[config.mk]
export PLATFORM = asap7
export DESIGN_NAME = prio_rr_arbiter
export DESIGN_NICKNAME = d
export VERILOG_FILES = /design/src/rtl/prio_rr_arbiter_pkg.sv /design/src/rtl/prio_rr_arbiter_pick.sv /design/src/rtl/prio_rr_arbiter.sv
export SDC_FILE = /design/constraint.sdc
export NUM_CORES = 1
export LEC_CHECK = 0
export BUFFER_PORTS_ARGS = -buffer_cell BUFx2_ASAP7_75t_R
export CORE_MARGIN = 1
export CORE_UTILIZATION = 50
export CORNER = TC
export CTS_CLUSTER_SIZE = 28
export DETAILED_ROUTE_END_ITERATION = 10
export PLACE_DENSITY_LB_ADDON = 0.08
export SLEW_MARGIN = 20
export SYNTH_ARGS = -nofsm -noshare
export SYNTH_HDL_FRONTEND = slang
export SYNTH_SLANG_ARGS = --single-unit
[constraint.sdc]
# times in ps, capacitances in fF
create_clock -name clk -period 430 [get_ports clk]
set_clock_uncertainty 15 [all_clocks]
set_input_delay 21.5 -clock clk [delete_from_list [all_inputs] [get_ports clk]]
set_output_delay 21.5 -clock clk [all_outputs]
set_load 2 [all_outputs]
[src/rtl/prio_rr_arbiter_pkg.sv]
// ---------------------------------------------------------------------------
// arb_pkg
// Shared definitions for the priority / round-robin arbiter.
//   arb_mode_e       : arbitration mode selector (fixed priority or round-robin)
//   ARB_PRIO_MAP_N4  : default slot-to-requester map for N=4 (order 3>1>0>2)
// ---------------------------------------------------------------------------
package arb_pkg;

  typedef enum logic {
    ARB_FIXED = 1'b0,
    ARB_RR    = 1'b1
  } arb_mode_e;

  // slot s = map[s*2 +: 2]; slot 0 is the highest priority
  localparam logic [7:0] ARB_PRIO_MAP_N4 = 8'b10_00_01_11;

endpackage

[src/rtl/prio_rr_arbiter_pick.sv]
// ---------------------------------------------------------------------------
// arb_pick
// Combinational rotating first-one search over requests already permuted
// into slot order.
//   req_slot [N]   : requests, bit s = request of the requester in slot s
//   mask     [N]   : bit s set excludes slot s from the search
//   start    [IDW] : first slot examined; search wraps N-1 -> 0
//   found          : at least one eligible slot exists
//   slot     [IDW] : first eligible slot at or after start (0 when !found)
// ---------------------------------------------------------------------------
module arb_pick
#(
  parameter int N   = 4,
  parameter int IDW = $clog2(N)
) (
  input  logic [N-1:0]   req_slot,
  input  logic [N-1:0]   mask,
  input  logic [IDW-1:0] start,
  output logic           found,
  output logic [IDW-1:0] slot
);

  logic [N-1:0] w_elig;
  int           w_idx;

  assign w_elig = req_slot & ~mask;

  always_comb begin
    found = 1'b0;
    slot  = '0;
    w_idx = 0;
    for (int k = 0; k < N; k++) begin
      // start is always < N, so a single conditional subtract wraps the index
      w_idx = int'(start) + k;
      if (w_idx >= N) begin
        w_idx = w_idx - N;
      end
      if (!found && w_elig[w_idx]) begin
        found = 1'b1;
        slot  = IDW'(w_idx);
      end
    end
  end

endmodule

[src/rtl/prio_rr_arbiter.sv]
// ---------------------------------------------------------------------------
// prio_rr_arbiter
// Registered N-way arbiter with programmable priority order, fixed-priority
// or round-robin selection, and grant hold with a bounded hold timeout.
//   clk        in   1    clock, rising edge
//   reset      in   1    asynchronous assert, active-low reset
//   req        in   N    level requests, bit i = requester i
//   mode       in   1    0 = fixed priority, 1 = round-robin
//   gnt        out  N    registered one-hot grant (zero = none)
//   gnt_id     out  IDW  index of granted requester (0 when none)
//   gnt_valid  out  1    OR of gnt
// ---------------------------------------------------------------------------
module prio_rr_arbiter
  import arb_pkg::*;
#(
  parameter int               N        = 4,
  parameter int               IDW      = $clog2(N),  // derived; leave at default
  parameter logic [N*IDW-1:0] PRIO_MAP = ARB_PRIO_MAP_N4,
  parameter int               MAX_HOLD = 8
) (
  input  logic           clk,
  input  logic           reset,
  input  logic [N-1:0]   req,
  input  logic           mode,
  output logic [N-1:0]   gnt,
  output logic [IDW-1:0] gnt_id,
  output logic           gnt_valid
);

  localparam int             HCW       = (MAX_HOLD > 1) ? $clog2(MAX_HOLD) : 1;
  localparam logic [HCW-1:0] HOLD_LAST = (MAX_HOLD > 1) ? HCW'(MAX_HOLD - 1) : '0;

  // ---- configuration checks ------------------------------------------------
  if (N < 2 || N > 16) begin : g_bad_n
    $error("prio_rr_arbiter: N must be in 2..16");
  end

  for (genvar gi = 0; gi < N; gi++) begin : g_map_chk
    for (genvar gj = gi + 1; gj < N; gj++) begin : g_pair
      if (PRIO_MAP[gi*IDW +: IDW] == PRIO_MAP[gj*IDW +: IDW]) begin : g_dup
        $error("prio_rr_arbiter: PRIO_MAP has a duplicate entry");
      end
    end
  end

  // ---- state ---------------------------------------------------------------
  logic [N-1:0]   r_gnt;
  logic [IDW-1:0] r_gnt_id;
  logic           r_gnt_valid;
  logic [IDW-1:0] r_rr_ptr;
  logic [HCW-1:0] r_hold_cnt;

  // ---- combinational ------------------------------------------------------
  arb_mode_e      w_mode;
  logic [N-1:0]   w_req_slot;
  logic [N-1:0]   w_holder_slot;
  logic [N-1:0]   w_mask_slot;
  logic           w_holder_req;
  logic           w_others;
  logic           w_hold;
  logic           w_timeout;
  logic [IDW-1:0] w_start;
  logic           w_found;
  logic [IDW-1:0] w_win_slot;
  logic [IDW-1:0] w_win_id;

  logic [N-1:0]   w_gnt_next;
  logic [IDW-1:0] w_gnt_id_next;
  logic           w_gnt_valid_next;
  logic [IDW-1:0] w_rr_ptr_next;
  logic [HCW-1:0] w_hold_cnt_next;

  assign w_mode = arb_mode_e'(mode);

  // Permute requests into slot order and mark the slot owned by the holder.
  for (genvar gi = 0; gi < N; gi++) begin : g_slot
    assign w_req_slot[gi]    = req[PRIO_MAP[gi*IDW +: IDW]];
    assign w_holder_slot[gi] = (PRIO_MAP[gi*IDW +: IDW] == r_gnt_id);
  end

  assign w_holder_req = r_gnt_valid && req[r_gnt_id];
  assign w_others     = |(req & ~r_gnt);

  always_comb begin
    w_hold = 1'b0;
    if (MAX_HOLD == 0) begin
      w_hold = w_holder_req;
    end else begin
      // a sole requester keeps the grant even once the window is used up
      w_hold = w_holder_req && ((r_hold_cnt < HOLD_LAST) || !w_others);
    end
  end

  // Holder still requesting but not allowed to hold: its window expired.
  assign w_timeout   = w_holder_req && !w_hold;
  assign w_mask_slot = w_timeout ? w_holder_slot : '0;
  assign w_start     = (w_mode == ARB_RR) ? r_rr_ptr : '0;

  arb_pick #(
    .N   (N),
    .IDW (IDW)
  ) u_pick (
    .req_slot (w_req_slot),
    .mask     (w_mask_slot),
    .start    (w_start),
    .found    (w_found),
    .slot     (w_win_slot)
  );

  assign w_win_id = PRIO_MAP[int'(w_win_slot)*IDW +: IDW];

  always_comb begin
    w_gnt_next       = '0;
    w_gnt_id_next    = '0;
    w_gnt_valid_next = 1'b0;
    w_hold_cnt_next  = '0;
    w_rr_ptr_next    = r_rr_ptr;

    if (w_hold) begin
      w_gnt_next       = r_gnt;
      w_gnt_id_next    = r_gnt_id;
      w_gnt_valid_next = 1'b1;
      w_hold_cnt_next  = (r_hold_cnt < HOLD_LAST) ? r_hold_cnt + 1'b1 : r_hold_cnt;
    end else if (w_found) begin
      // fresh grant (new arbitration or timeout handover)
      w_gnt_next       = {{(N-1){1'b0}}, 1'b1} << w_win_id;
      w_gnt_id_next    = w_win_id;
      w_gnt_valid_next = 1'b1;
      w_rr_ptr_next    = (w_win_slot == IDW'(N - 1)) ? '0 : w_win_slot + 1'b1;
    end

    // round-robin pointer only lives in round-robin mode
    if (w_mode == ARB_FIXED) begin
      w_rr_ptr_next = '0;
    end
  end

  always_ff @(posedge clk or negedge reset) begin
    if (!reset) begin
      r_gnt       <= '0;
      r_gnt_id    <= '0;
      r_gnt_valid <= 1'b0;
      r_rr_ptr    <= '0;
      r_hold_cnt  <= '0;
    end else begin
      r_gnt       <= w_gnt_next;
      r_gnt_id    <= w_gnt_id_next;
      r_gnt_valid <= w_gnt_valid_next;
      r_rr_ptr    <= w_rr_ptr_next;
      r_hold_cnt  <= w_hold_cnt_next;
    end
  end

  assign gnt       = r_gnt;
  assign gnt_id    = r_gnt_id;
  assign gnt_valid = r_gnt_valid;

endmodule

## Yosys cells after proc, flatten, opt, wreduce, memory -nomap -nowiden

Cells that the tools add are included.

- Add/subtract/negate cells: 9
- $lt $le $gt $ge: 10
- Eq/ne operators: 7
- Shifts and indexed selects: 2
- Mux-type cells: 38
- Bitwise operators: 4
- Reduce and logical (&&, ||, !) cells: 15

Operators by type and width:

| kind | count |
|---|---|
| less-than comparator 32 x 4 -> 1 bit (second input constant) | 4 |
| 2-to-1 mux 32 bit | 4 |
| >= comparator 32 x 4 -> 1 bit (second input constant) | 3 |
| subtractor 32 x 4 -> 32 bit (second input constant) | 3 |
| 2-to-1 mux 2 bit | 10 |
| 2-to-1 mux 1 bit | 15 |
| binary-select mux 1 bit (select 2 bit) | 5 |
| bitwise AND 4 bit | 2 |
| 2-to-1 mux 4 bit | 2 |
| NOT 4 bit | 2 |
| variable part select 8 x 4 -> 2 bit (first input constant) | 1 |
| adder 2 x 2 -> 3 bit (second input constant) | 2 |
| logical AND 1 bit | 6 |
| 2-to-1 mux 3 bit | 2 |
| zero test 1 bit | 5 |
| equality test 2 bit (first input constant) | 2 |
| != test 2 x 1 -> 1 bit (second input constant) | 2 |
| OR reduction 4 bit | 1 |
| left shift 1 x 2 -> 4 bit (first input constant) | 1 |
| subtractor 2 x 3 -> 4 bit (second input constant) | 1 |
| adder 2 x 1 -> 3 bit (second input constant) | 1 |
| adder 3 x 1 -> 3 bit (second input constant) | 1 |
| >= comparator 2 x 3 -> 1 bit (second input constant) | 1 |
| less-than comparator 2 x 3 -> 1 bit (second input constant) | 1 |
| 8 further kinds | 8 |

- Flip-flop bits (word level): 12
- Output and inout bits: 7

## Logic depth before layout (Yosys ltp)

Gate-level depths: netlist of run 1.

- Depth in word-level cells: 29
- Depth in mapped cells: 12

## Hierarchy

Synthesis of run 1 repeated with hierarchy kept, for this count alone.

- Cell total of the unflattened synthesis: 101
- Area total of the unflattened synthesis: 12.699 µm²

By module, submodules not included:

| module | times used | cells an instance | area each (µm²) | sequential area each (µm²) |
|---|---|---|---|---|
| prio_rr_arbiter | 1 | 80 | 10.804 | 4.549 |
| arb_pick | 1 | 21 | 1.895 | 0.000 |

## Worst setup path before layout of run 1

OpenSTA, ideal clock, no wires.

- Kind: reg2reg
- Start point: register r_gnt[3] (netlist: gnt[3])
- End point: register r_rr_ptr[1]
- Library setup time: 20.0 ps
- Arrival time: 362.7 ps
- Setup slack: 32.3 ps
- Cell stages (with the launch flop): 11
- Buffers on the path: 1
- Cells stage by stage: DFFASRHQNx1 AO22x2 AOI221x1 OR4x1 OR4x1 NAND2x1 AO32x1 OA21x2 BUFx2 XOR2x1 OA211x2

- Longest elaborated chain between the ends: 29
- Elaborated cells on any way between the ends: 46
- Classes of those cells: add/sub (1); eq/ne (3); mux (25); bitwise (4); reduce/logical (13)

Ends and longest elaborated chain:

| element | line | text |
|---|---|---|
| start: declaration | prio_rr_arbiter.sv:47 | `logic [N-1:0] r_gnt;` |
| start signal: assignment | prio_rr_arbiter.sv:146 | `r_gnt <= w_gnt_next;` |
| NOT 4 bit * | prio_rr_arbiter.sv:82 | `assign w_others = \|(req & ~r_gnt);` |
| bitwise AND 4 bit * | prio_rr_arbiter.sv:82 |  |
| OR reduction 4 bit * | prio_rr_arbiter.sv:82 |  |
| zero test 1 bit * | prio_rr_arbiter.sv:90 | `w_hold = w_holder_req && ((r_hold_cnt < HOLD_LAST) \|\| !w_others);` |
| logical OR 1 bit * | prio_rr_arbiter.sv:90 |  |
| logical AND 1 bit * | prio_rr_arbiter.sv:90 |  |
| zero test 1 bit | prio_rr_arbiter.sv:95 | `assign w_timeout = w_holder_req && !w_hold;` |
| logical AND 1 bit | prio_rr_arbiter.sv:95 |  |
| [13 not listed] | -- |  |
| zero test 1 bit | prio_rr_arbiter_pick.sv:38 | `if (!found && w_elig[w_idx]) begin` |
| logical AND 1 bit | prio_rr_arbiter_pick.sv:38 |  |
| 2-to-1 mux 2 bit | prio_rr_arbiter_pick.sv:38 |  |
| adder 2 x 1 -> 2 bit or equality test 2 bit (tied branches) | prio_rr_arbiter.sv:129 | `w_rr_ptr_next = (w_win_slot == IDW'(N - 1)) ? '0 : w_win_slot + 1'b1;` |
| 2-to-1 mux 2 bit | prio_rr_arbiter.sv:129 |  |
| 2-to-1 mux 2 bit | prio_rr_arbiter.sv:124 | `end else if (w_found) begin` |
| 2-to-1 mux 2 bit | prio_rr_arbiter.sv:119 | `if (w_hold) begin` |
| 2-to-1 mux 2 bit | prio_rr_arbiter.sv:133 | `if (w_mode == ARB_FIXED) begin` |
| end signal: assignment | prio_rr_arbiter.sv:149 | `r_rr_ptr <= w_rr_ptr_next;` |
| end: declaration | prio_rr_arbiter.sv:50 | `logic [IDW-1:0] r_rr_ptr;` |

Mark *: on every way between the ends. The rest lies on a longest branch, timed or not. The select of a mux whose other input is x is not followed.
A chain may end at the register's enable or synchronous reset.

## Final worst setup path of run 1

Same ends and word-level chain as after synthesis.

==> results of run 1 <==
## sequential cells by signal (all words and copies together) (netlist names)
signal,flops
gnt_valid,1
gnt,4
r_rr_ptr,2
r_hold_cnt,3
gnt_id,2
## path summary, 6_finish.rpt
check	endpoint	slack (ps)	cells after the start
worst max-delay path	r_rr_ptr[1]	17	9
worst min-delay path	r_rr_ptr[0]	1	2
worst max register to register	r_rr_ptr[1]	17	9
worst min register to register	gnt[3]	46	1
max in group asynchronous	r_rr_ptr[1]	372	4
min in group asynchronous	gnt[3]	8	4
## cells in the final DEF, fill, tap and decap left out, types with 3 or more instances in the layout
cell type	count
AND2x2_ASAP7_75t_R	8
AND3x1_ASAP7_75t_R	6
AO21x1_ASAP7_75t_R	10
AO22x1_ASAP7_75t_R	3
AO32x1_ASAP7_75t_R	5
AOI21x1_ASAP7_75t_R	3
BUFx2_ASAP7_75t_R	19
BUFx3_ASAP7_75t_R	4
DFFASRHQNx1_ASAP7_75t_R	12
INVx1_ASAP7_75t_R	13
NAND2x1_ASAP7_75t_R	12
NOR2x1_ASAP7_75t_R	5
OAI22x1_ASAP7_75t_R	3
OR3x1_ASAP7_75t_R	3
OR4x1_ASAP7_75t_R	3
TIEHIx1_ASAP7_75t_R	12
## repair_timing
item,CTS,global route
endpoints found under the hold margin,12,0
gates resized for setup,0,0
hold buffers,3,0
## synthesized netlist by cell type
cell and instances:
OAI21x1_ASAP7_75t_R 1, AOI211x1_ASAP7_75t_R 2, XOR2x2_ASAP7_75t_R 1, OAI22x1_ASAP7_75t_R 3, AND2x2_ASAP7_75t_R 8, OR3x2_ASAP7_75t_R 1
AO22x2_ASAP7_75t_R 1, XOR2x1_ASAP7_75t_R 1, AOI21x1_ASAP7_75t_R 3, BUFx3_ASAP7_75t_R 2, OA211x2_ASAP7_75t_R 2, AO21x1_ASAP7_75t_R 10
NAND2x1_ASAP7_75t_R 12, BUFx2_ASAP7_75t_R 2, BUFx6f_ASAP7_75t_R 1, TIEHIx1_ASAP7_75t_R 1, NOR2x1_ASAP7_75t_R 5, AND3x1_ASAP7_75t_R 6
OR4x1_ASAP7_75t_R 3, AOI221x1_ASAP7_75t_R 1, AO32x1_ASAP7_75t_R 5, OR3x1_ASAP7_75t_R 3, NOR3x1_ASAP7_75t_R 1, OA21x2_ASAP7_75t_R 2
AO221x1_ASAP7_75t_R 1, AND4x1_ASAP7_75t_R 1, INVx2_ASAP7_75t_R 1, INVx1_ASAP7_75t_R 13, OR2x2_ASAP7_75t_R 1, NAND2x2_ASAP7_75t_R 1
DFFASRHQNx1_ASAP7_75t_R 12, AOI22x1_ASAP7_75t_R 2, AO22x1_ASAP7_75t_R 3, AO211x2_ASAP7_75t_R 2
## per-layer routing
metal / wire, um / vias to the layer above / track usage, %
M1: - / 453 / -
M2: 103 / 615 / 14.0
M3: 143 / 63 / 12.8
M4: 19 / 15 / 1.88
M5: 13 / 0 / 2.88
M6: 0 / 0 / 0
M7: 0 / - / 0
## kinds of logic after synthesis
| family | after synthesis | synth area share, % |
|---|---|---|
| DFF | 12 | 31.0 |
| buffers and inverters | 19 | 7.44 |
| AOI/OAI and AO/OA | 38 | 32.6 |
| xor gates and xnor gates | 2 | 2.28 |
| other | 1 | 0.298 |
| and+or+nand+nor | 42 | 26.4 |
## worst reg2reg max path, delay by kind of cell, from the launching register on
family | cells | stage delay [ps]
flops | 1 | 71
compound gates | 4 | 119
simple gates | 4 | 166
xor+xnor | 1 | 35
## area by class of cell
cell class	count	area, sq um	area share (%)
Clock buffer	4	0.394	2.22
Inverter	14	0.627	3.54
Multi-Input combinational cell	82	9.01	50.8
Timing Repair Buffer	20	1.52	8.55
Tap cell	38	1.11	6.25
Sequential cell	12	4.55	25.7
Tie cell	12	0.525	2.96
## per-stage QoR
stage	setup slack, ps	total power (uW)	std cells	utilization (%)
finish	17.2	259	182	64.6
global route	7.14	269	182	64.6
detailed placement	24.0	233	175	62.4
floorplan	32.3	208	125	-
global placement	27.2	231	175	62.4
CTS	19.9	259	182	64.6
## report_power, final
part	internal (uW)	total, uW	switching, uW
sequential	49.5	66.3	16.8
combinational	74.3	166	91.9
clock	14.9	26.2	11.3
==> results.md, run 1 <==
* Post-detailed-placement half-perimeter wirelength at 228 um
* Fin crit share at 96.0%
* Highest achievable clock rate at 2420 MHz
* Final antenna diode count at 0
* Max-cap viol count at 0
* Distinct cell type count after synthesis at 34
* Layout cell share with drive strength beyond 1 at 30.6%
* # rows at 19
* Cell taking the most area after synthesis: DFFASRHQNx1_ASAP7_75t_R
* Port Buffers at 13
* Buffer depth of the longest clock path at 2
* Post-synthesis register bit count at 12
* Cell types occupying the most area after synthesis: DFFASRHQNx1_ASAP7_75t_R, NAND2x1_ASAP7_75t_R, AO21x1_ASAP7_75t_R, AND2x2_ASAP7_75t_R, AO32x1_ASAP7_75t_R
* Unrepaired setup endpoints after global routing: false
* Least-Margin Pin Slew at 55.8 ps
* Top-area cell type share of the netlist area at 31.0%
* Total iterations of the first detailed-routing run at 2
* Clock tree from TritonCTS: done
* Final Setup Violations at 0
* Post-CTS setup buffers at 0
* Cell with the biggest individual delay on the critical path: DFFASRHQNx1_ASAP7_75t_R
* Average vias per placed instance at 6.30
* Final RePlAce weighted congestion at 0.496
* Nets at 152
* Layout filler cell count at 168
* Data required, critical path at 450 ps
* Clock root buffer master: BUFx2_ASAP7_75t_R
* Slowest cell delay on critical path at 71 ps
* Post-Synthesis Cells at 114
* Result of the run: complete, no violations
* Total congestion overflow at 0
* Max FO, Critical Path at 6
* Mean area per synthesized cell at 0.129 sq um
* Post-layout minimum cycle time at 413 ps
* Synth warnings at 1
* Share of synthesized area occupied by flip-flops and latches at 31.0%
* Starting DRC count in detailed routing at 47
* Critical path launch point: gnt[3]
* Tightest hold margin at 0.997 ps
* Number of clock buffers inserted by TritonCTS at 3
* Total wirelength of the detailed-routed design at 280 um
* First-pass GRT wire length at 475 um
* Number of remaining DRC errors at 0
* Vias in the first global route at 1096
* Buffering stage count on the worst path with inverters included at 0
* Highest ir drop seen on vdd at 5.72 mV
* Leakage power at 0.0112 uW
* Total vias in the final route at 1146
* Worst Hold Class: in -> reg
* WL per Instance at 1.54 um
* Areal power density over the cells at 14600 nW/um^2
* Relative slew slack at 82.6%
* Endpoints failing hold at 0
* Endpoint arrival time on the critical path at 433 ps
* Remaining antenna violation count after routing at 0
* Chip Width at 7.42 um
* Clock H-tree levels at 1
* Insertion delay of the later-clocked pin in the worst-skew pair at 42 ps
* Clock Pin Slew Worst Setup and Hold Paths at 25 ps
* Starting utilization of the core area at 53.6%
* Count of boundary I/O pins at 14
* Largest net degree at the start of global routing at 15
* Pins over their slew limit at 0
* Cell Area, Placed at 17.1 sq um
* Post-synthesis instance area at 14.7 sq um
* Final Cell Area at 17.7 sq um
* Area Growth Syn to Fin at 20.6%
* Final TNS setup at 0 ps
* GRT Overall Usage at 6.46%
* Floorplan die height at 7.42 um
* Worst hold path startpoint: mode
* Core box area at 27.4 sq um
* Cell-by-cell listing of the critical path: AO22x2, AOI221x1, OR4x1, OR4x1, AND3x1, AO32x1, OR3x2, XOR2x1, OA211x2
* Die outline area at 55.1 sq um
* Crit Path Class: reg -> reg
* Total number of clock tree sinks at 12
* Critical path's top delay family: simple AND/OR/NAND/NOR gates
* Most Frequent Cell on Critical Path: OR4x1_ASAP7_75t_R
* Element type at the critical path start: register
* Beginning of the worst register-to-register path: gnt[3]
* Type of destination of the critical path: register
Power figures use the tool's default switching activity.
==> inputs of run 2 (changes only) <==
==> constraint.sdc (replaced) <==
# times in ps, capacitances in fF
create_clock -name clk -period 420 [get_ports clk]
set_clock_uncertainty 15 [all_clocks]
set_input_delay 21 -clock clk [delete_from_list [all_inputs] [get_ports clk]]
set_output_delay 21 -clock clk [all_outputs]
set_load 2 [all_outputs]
==> results.md, run 2 (same netlist as run 1, synthesis figures left out) <==
* Pins over their slew limit at 0
* Nets at 156
* Fin crit share at 95.5%
* M3 Wirelength at 142 um
* Max-cap viol count at 0
* Insertion delay of the later-clocked pin in the worst-skew pair at 42 ps
* Number of remaining DRC errors at 0
* Worst r2r path cells at 9
* Clock power frac at 10.0%
* Core box area at 27.4 sq um
* Buffer depth of the longest clock path at 2
* Layout cell share with drive strength beyond 1 at 32.4%
* Total vias in the final route at 1183
* Length of routed M4 wiring at 27 um
* Final RePlAce weighted congestion at 0.507
* Post-detailed-placement half-perimeter wirelength at 235 um
* Number of clock buffers inserted by TritonCTS at 3
* Leakage power at 0.0117 uW
* Cell internal pwr at 146 uW
* Unrepaired setup endpoints after global routing: false
* Die outline area at 55.1 sq um
* Post-layout minimum cycle time at 401 ps
* Register-to-register setup slack at 19 ps
* Highest achievable clock rate at 2490 MHz
* Count of boundary I/O pins at 14
* Total iterations of the first detailed-routing run at 4
* Max FO, Critical Path at 6
* M3 Use GR at 13.3%
* Relative slew slack at 82.4%
* Average vias per placed instance at 6.36
* GR M2 Demand/Resource at 15.4%
* Highest ir drop seen on vdd at 5.86 mV
* Areal power density over the cells at 15000 nW/um^2
* Routing layer with the top usage in global route: M2
* Final antenna diode count at 0
* Largest net degree at the start of global routing at 15
* Total number of clock tree sinks at 12
* Minimum setup slack in the final design at 18.9 ps
* Largest register FFs at 4
* Vias in the first global route at 1112
* Endpoint arrival time on the critical path at 425 ps
* Area Growth Syn to Fin at 22.9%
* Beginning of the worst register-to-register path: gnt_id[0]
* Type of destination of the critical path: register
* Clock H-tree levels at 1
* Final Setup Violations at 0
* Least-Margin Pin Slew at 56.2 ps
* Layout filler cell count at 162
* Element type at the critical path start: register
* GRT Overall Usage at 6.89%
* Clock tree from TritonCTS: done
* Data required, critical path at 443 ps
* # rows at 19
* Clock root buffer master: BUFx2_ASAP7_75t_R
* WL per Instance at 1.58 um
* Worst Hold Class: in -> async
* Starting utilization of the core area at 53.6%
* Net switching power of the design at 125 uW
* Total wirelength of the detailed-routed design at 294 um
* Worst slack after detailed placement at 22.3 ps
* Crit Path Class: reg -> reg
* Floorplan die height at 7.42 um
* Net switching share of the total power at 46.0%
* Sequential power share at 24.3%
* Clock Pin Slew Worst Setup and Hold Paths at 25 ps
* Port Buffers at 13
* M4 Track Usage GR at 2.10%
* Chip Width at 7.42 um
* Final TNS setup at 0 ps
* Commonest non-fill, non-tap cell in the layout: BUFx2_ASAP7_75t_R
* Endpoint of the most critical register-to-register path: r_rr_ptr[1]
* Total congestion overflow at 0
* Commonest cells after routing, fill and taps aside: BUFx2_ASAP7_75t_R, INVx1_ASAP7_75t_R, NAND2x1_ASAP7_75t_R, DFFASRHQNx1_ASAP7_75t_R, TIEHIx1_ASAP7_75t_R
* Result of the run: complete, no violations
* Starting DRC count in detailed routing at 53
* Routed length on M2 at 109 um
* Remaining antenna violation count after routing at 0
* Endpoints failing hold at 0
* Critical path launch point: gnt_id[0]
* First-pass GRT wire length at 506 um
* Proportion of power drawn by combinational gates at 65.7%
## run 2: cell types whose count changed in the layout (fill, tap and decap cells not counted)
cell | previous run | this run
BUFx2_ASAP7_75t_R | 19 | 20
BUFx3_ASAP7_75t_R | 4 | 7
## run 2: routing by layer
layer	part of all wire, %	vias up
M7	0	-
M6	0	0
M5	4.4	0
M4	9.2	14
M3	48	67
M2	37	641
M1	-	461
## run 2: what timing repair did
item,4_1_cts,5_1_grt
setup buffers,0,0
hold buffers,4,0
endpoints found under the hold margin,13,0
endpoints found under the setup margin,0,0
resized for setup,0,0
## run 2: worst max path at each step
| stage | endpoint | slack, ps | depth (start not counted) |
|---|---|---|---|
| floorplan | r_rr_ptr[1] | 22 | 10 |
| global placement | r_rr_ptr[1] | 27 | 10 |
| detailed placement | gnt_id[1] | 22 | 9 |
| CTS | r_rr_ptr[1] | 22 | 9 |
| global route | r_rr_ptr[1] | 13 | 10 |
| finish | r_rr_ptr[1] | 19 | 9 |
## run 2: through the flow
stage / cells / hold slack, ps / instance area, sq um / power, uW / utilization (%)
after global routing: 186 / 9.71 / 18.1 / 282 / 65.9
after floorplan: 125 / -15.2 / 15.2 / 213 / -
final: 186 / 8.90 / 18.1 / 271 / 65.9
after CTS: 186 / 8.04 / 18.1 / 271 / 65.9
after detailed placement: 178 / 11.8 / 17.4 / 244 / 63.4
after global placement: 178 / 11.6 / 17.4 / 242 / 63.4
## run 2: worst max-delay path: stages (launching register included)
cell	delay (ps)
DFFASRHQNx1_ASAP7_75t_R	80
AND2x2_ASAP7_75t_R	33
AO21x1_ASAP7_75t_R	26
AO22x1_ASAP7_75t_R	36
AO211x2_ASAP7_75t_R	27
AO22x1_ASAP7_75t_R	31
AO32x1_ASAP7_75t_R	34
OR3x2_ASAP7_75t_R	48
XOR2x1_ASAP7_75t_R	33
OA211x2_ASAP7_75t_R	35
## run 2: layout make-up
type / instances / area [sq um] / area share (%)
clock buffer: 4 / 0.394 / 2.18
tie: 12 / 0.525 / 2.91
inverter: 14 / 0.627 / 3.47
sequential: 12 / 4.55 / 25.2
timing repair buffer: 24 / 1.85 / 10.3
multi-input combinational: 82 / 9.01 / 49.9
tap: 38 / 1.11 / 6.13
## run 2: power groups by stage
stage,logic [uW],clock network [uW],registers (uW)
2_1_floorplan,148,0,64.9
3_3_place_gp,176,0,66.2
3_5_place_dp,177,0,66.7
4_1_cts,178,27.1,65.7
5_1_grt,187,28.5,66.9
6_report,178,27.2,65.8
==> inputs of run 3 (changes only) <==
--- a/config.mk
+++ b/config.mk
@@ -12,6 +12,8 @@
 export CTS_CLUSTER_SIZE = 28
 export DETAILED_ROUTE_END_ITERATION = 10
 export PLACE_DENSITY_LB_ADDON = 0.08
+export RECOVER_POWER = 25
+export SKIP_LAST_GASP = 1
 export SLEW_MARGIN = 20
 export SYNTH_ARGS = -nofsm -noshare
 export SYNTH_HDL_FRONTEND = slang
==> constraint.sdc (replaced) <==
# times in ps, capacitances in fF
create_clock -name clk -period 490 [get_ports clk]
set_clock_uncertainty 15 [all_clocks]
set_input_delay 24.5 -clock clk [delete_from_list [all_inputs] [get_ports clk]]
set_output_delay 24.5 -clock clk [all_outputs]
set_load 2 [all_outputs]
==> results.md, run 3 (same netlist as run 1, synthesis figures left out) <==
* Result of the run: complete, no violations
* Area Growth Syn to Fin at 18.3%
* Worst Hold Class: in -> reg
* Layout cell share with drive strength beyond 1 at 28.6%
* Chip Width at 7.42 um
* Die outline area at 55.1 sq um
* M3 Wirelength at 143 um
* Nets at 148
* Highest achievable clock rate at 2320 MHz
* Least-Margin Pin Slew at 120 ps
* Vias in the first global route at 1055
* Depth of the worst hold-timing path at 2
* WL per Instance at 1.60 um
* Starting DRC count in detailed routing at 35
* Leakage power at 0.0107 uW
* Commonest cells after routing, fill and taps aside: BUFx2_ASAP7_75t_R, INVx1_ASAP7_75t_R, NAND2x1_ASAP7_75t_R, DFFASRHQNx1_ASAP7_75t_R, TIEHIx1_ASAP7_75t_R
* Total iterations of the first detailed-routing run at 3
* Clock tree from TritonCTS: done
* Final RePlAce weighted congestion at 0.497
* Max-cap viol count at 0
* First-pass GRT wire length at 471 um
* Register-to-register setup slack at 59 ps
* Insertion delay of the later-clocked pin in the worst-skew pair at 42 ps
* Core box area at 27.4 sq um
* Highest ir drop seen on vdd at 5.21 mV
* Number of remaining DRC errors at 0
* Crit Path Class: reg -> reg
* Data required, critical path at 513 ps
* Fin crit share at 87.9%
* Tightest hold margin at 2.96 ps
* Remaining antenna violation count after routing at 0
* Clock H-tree levels at 1
* Beginning of the worst register-to-register path: gnt_id[0]
* Port Buffers at 13
* Commonest non-fill, non-tap cell in the layout: BUFx2_ASAP7_75t_R
* Gates resized, CTS repair at 0
* Largest register FFs at 4
* Type of destination of the critical path: register
* Clock root buffer master: BUFx2_ASAP7_75t_R
* Post-detailed-placement half-perimeter wirelength at 228 um
* Total congestion overflow at 0
* # rows at 19
* Starting utilization of the core area at 53.6%
* Floorplan die height at 7.42 um
* Count of boundary I/O pins at 14
* Largest net degree at the start of global routing at 15
* Worst hold path startpoint: mode
* Routed length on M2 at 103 um
* Final TNS setup at 0 ps
* Endpoints failing hold at 0
* Unrepaired setup endpoints after global routing: false
* Highest signal layer in the routed design: M5
* Post-layout minimum cycle time at 431 ps
* Endpoint of the most critical register-to-register path: r_rr_ptr[1]
* Final antenna diode count at 0
* End point of the worst hold path: r_rr_ptr[0]
* Number of clock buffers inserted by TritonCTS at 3
* Relative slew slack at 62.3%
* Pins over their slew limit at 0
* Element type at the critical path start: register
* Total number of clock tree sinks at 12
* Buffer depth of the longest clock path at 2
* Average vias per placed instance at 6.54
* Areal power density over the cells at 12700 nW/um^2
* Total vias in the final route at 1164
* Clock Pin Slew Worst Setup and Hold Paths at 23 ps
* Endpoint arrival time on the critical path at 454 ps
* Total wirelength of the detailed-routed design at 285 um
* Worst r2r path cells at 9
* GRT Overall Usage at 6.38%
* Max FO, Critical Path at 9
* Length of routed M4 wiring at 24 um
* Final Setup Violations at 0
run 3: cell count changes in the layout (fill, tap and decap cells not counted):
cell | before | now
BUFx3_ASAP7_75t_R | 7 | 0
BUFx2_ASAP7_75t_R | 20 | 19
run 3: worst max path at each step:
stage / slack, ps / depth (start not counted) / from / endpoint
final: 59 / 9 / gnt_id[0] / r_rr_ptr[1]
after global routing: 51 / 9 / gnt_id[0] / r_rr_ptr[1]
after CTS: 63 / 9 / gnt_id[0] / r_rr_ptr[1]
after detailed placement: 66 / 9 / gnt_id[0] / r_rr_ptr[1]
after global placement: 73 / 9 / gnt_id[0] / r_rr_ptr[1]
after floorplan: 92 / 10 / gnt[3] / r_rr_ptr[1]
run 3: layer usage:
metal | vias up | GRT usage, %
M1 | 445 | -
M2 | 641 | 13.8
M3 | 66 | 12.4
M4 | 12 | 2.32
M5 | 0 | 2.73
M6 | 0 | 0
M7 | - | 0
run 3: stage by stage:
step | power, uW | std cells | util (%) | instance area [sq um] | worst slack (ps)
6_report | 221 | 178 | 63.4 | 17.4 | 59.3
5_1_grt | 230 | 178 | 63.4 | 17.4 | 51.1
4_1_cts | 221 | 178 | 63.4 | 17.4 | 63.3
3_5_place_dp | 198 | 171 | 61.1 | 16.8 | 66.4
3_3_place_gp | 196 | 171 | 61.1 | 16.8 | 72.9
2_1_floorplan | 182 | 125 | - | 15.2 | 92.3
run 3: worst max-delay path, cell delays in order (launching register included):
cell and delay [ps]:
DFFASRHQNx1_ASAP7_75t_R 91, AND2x2_ASAP7_75t_R 37, AO21x1_ASAP7_75t_R 26, AO22x1_ASAP7_75t_R 46, AO211x2_ASAP7_75t_R 30, AO22x1_ASAP7_75t_R 31
AO32x1_ASAP7_75t_R 33, OR3x2_ASAP7_75t_R 47, XOR2x1_ASAP7_75t_R 33, OA211x2_ASAP7_75t_R 35
run 3: timing repair:
action                    4_1_cts  5_1_grt
setup buffers                   0        0
hold buffers                    3        0
hold endpoints to repair       12        0
run 3: final cells by class:
cell class	count	area [sq um]
clock buffer	4	0.394
fill	155	10.0
inverter	14	0.627
multi-input combinational	82	9.01
sequential	12	4.55
tap	38	1.11
tie	12	0.525
timing repair buffer	16	1.17
run 3: report_power, final:
part	internal (uW)	switching [uW]
logic	60.0	78.8
registers	43.4	15.7
clock network	13.1	10.1
total	116	105
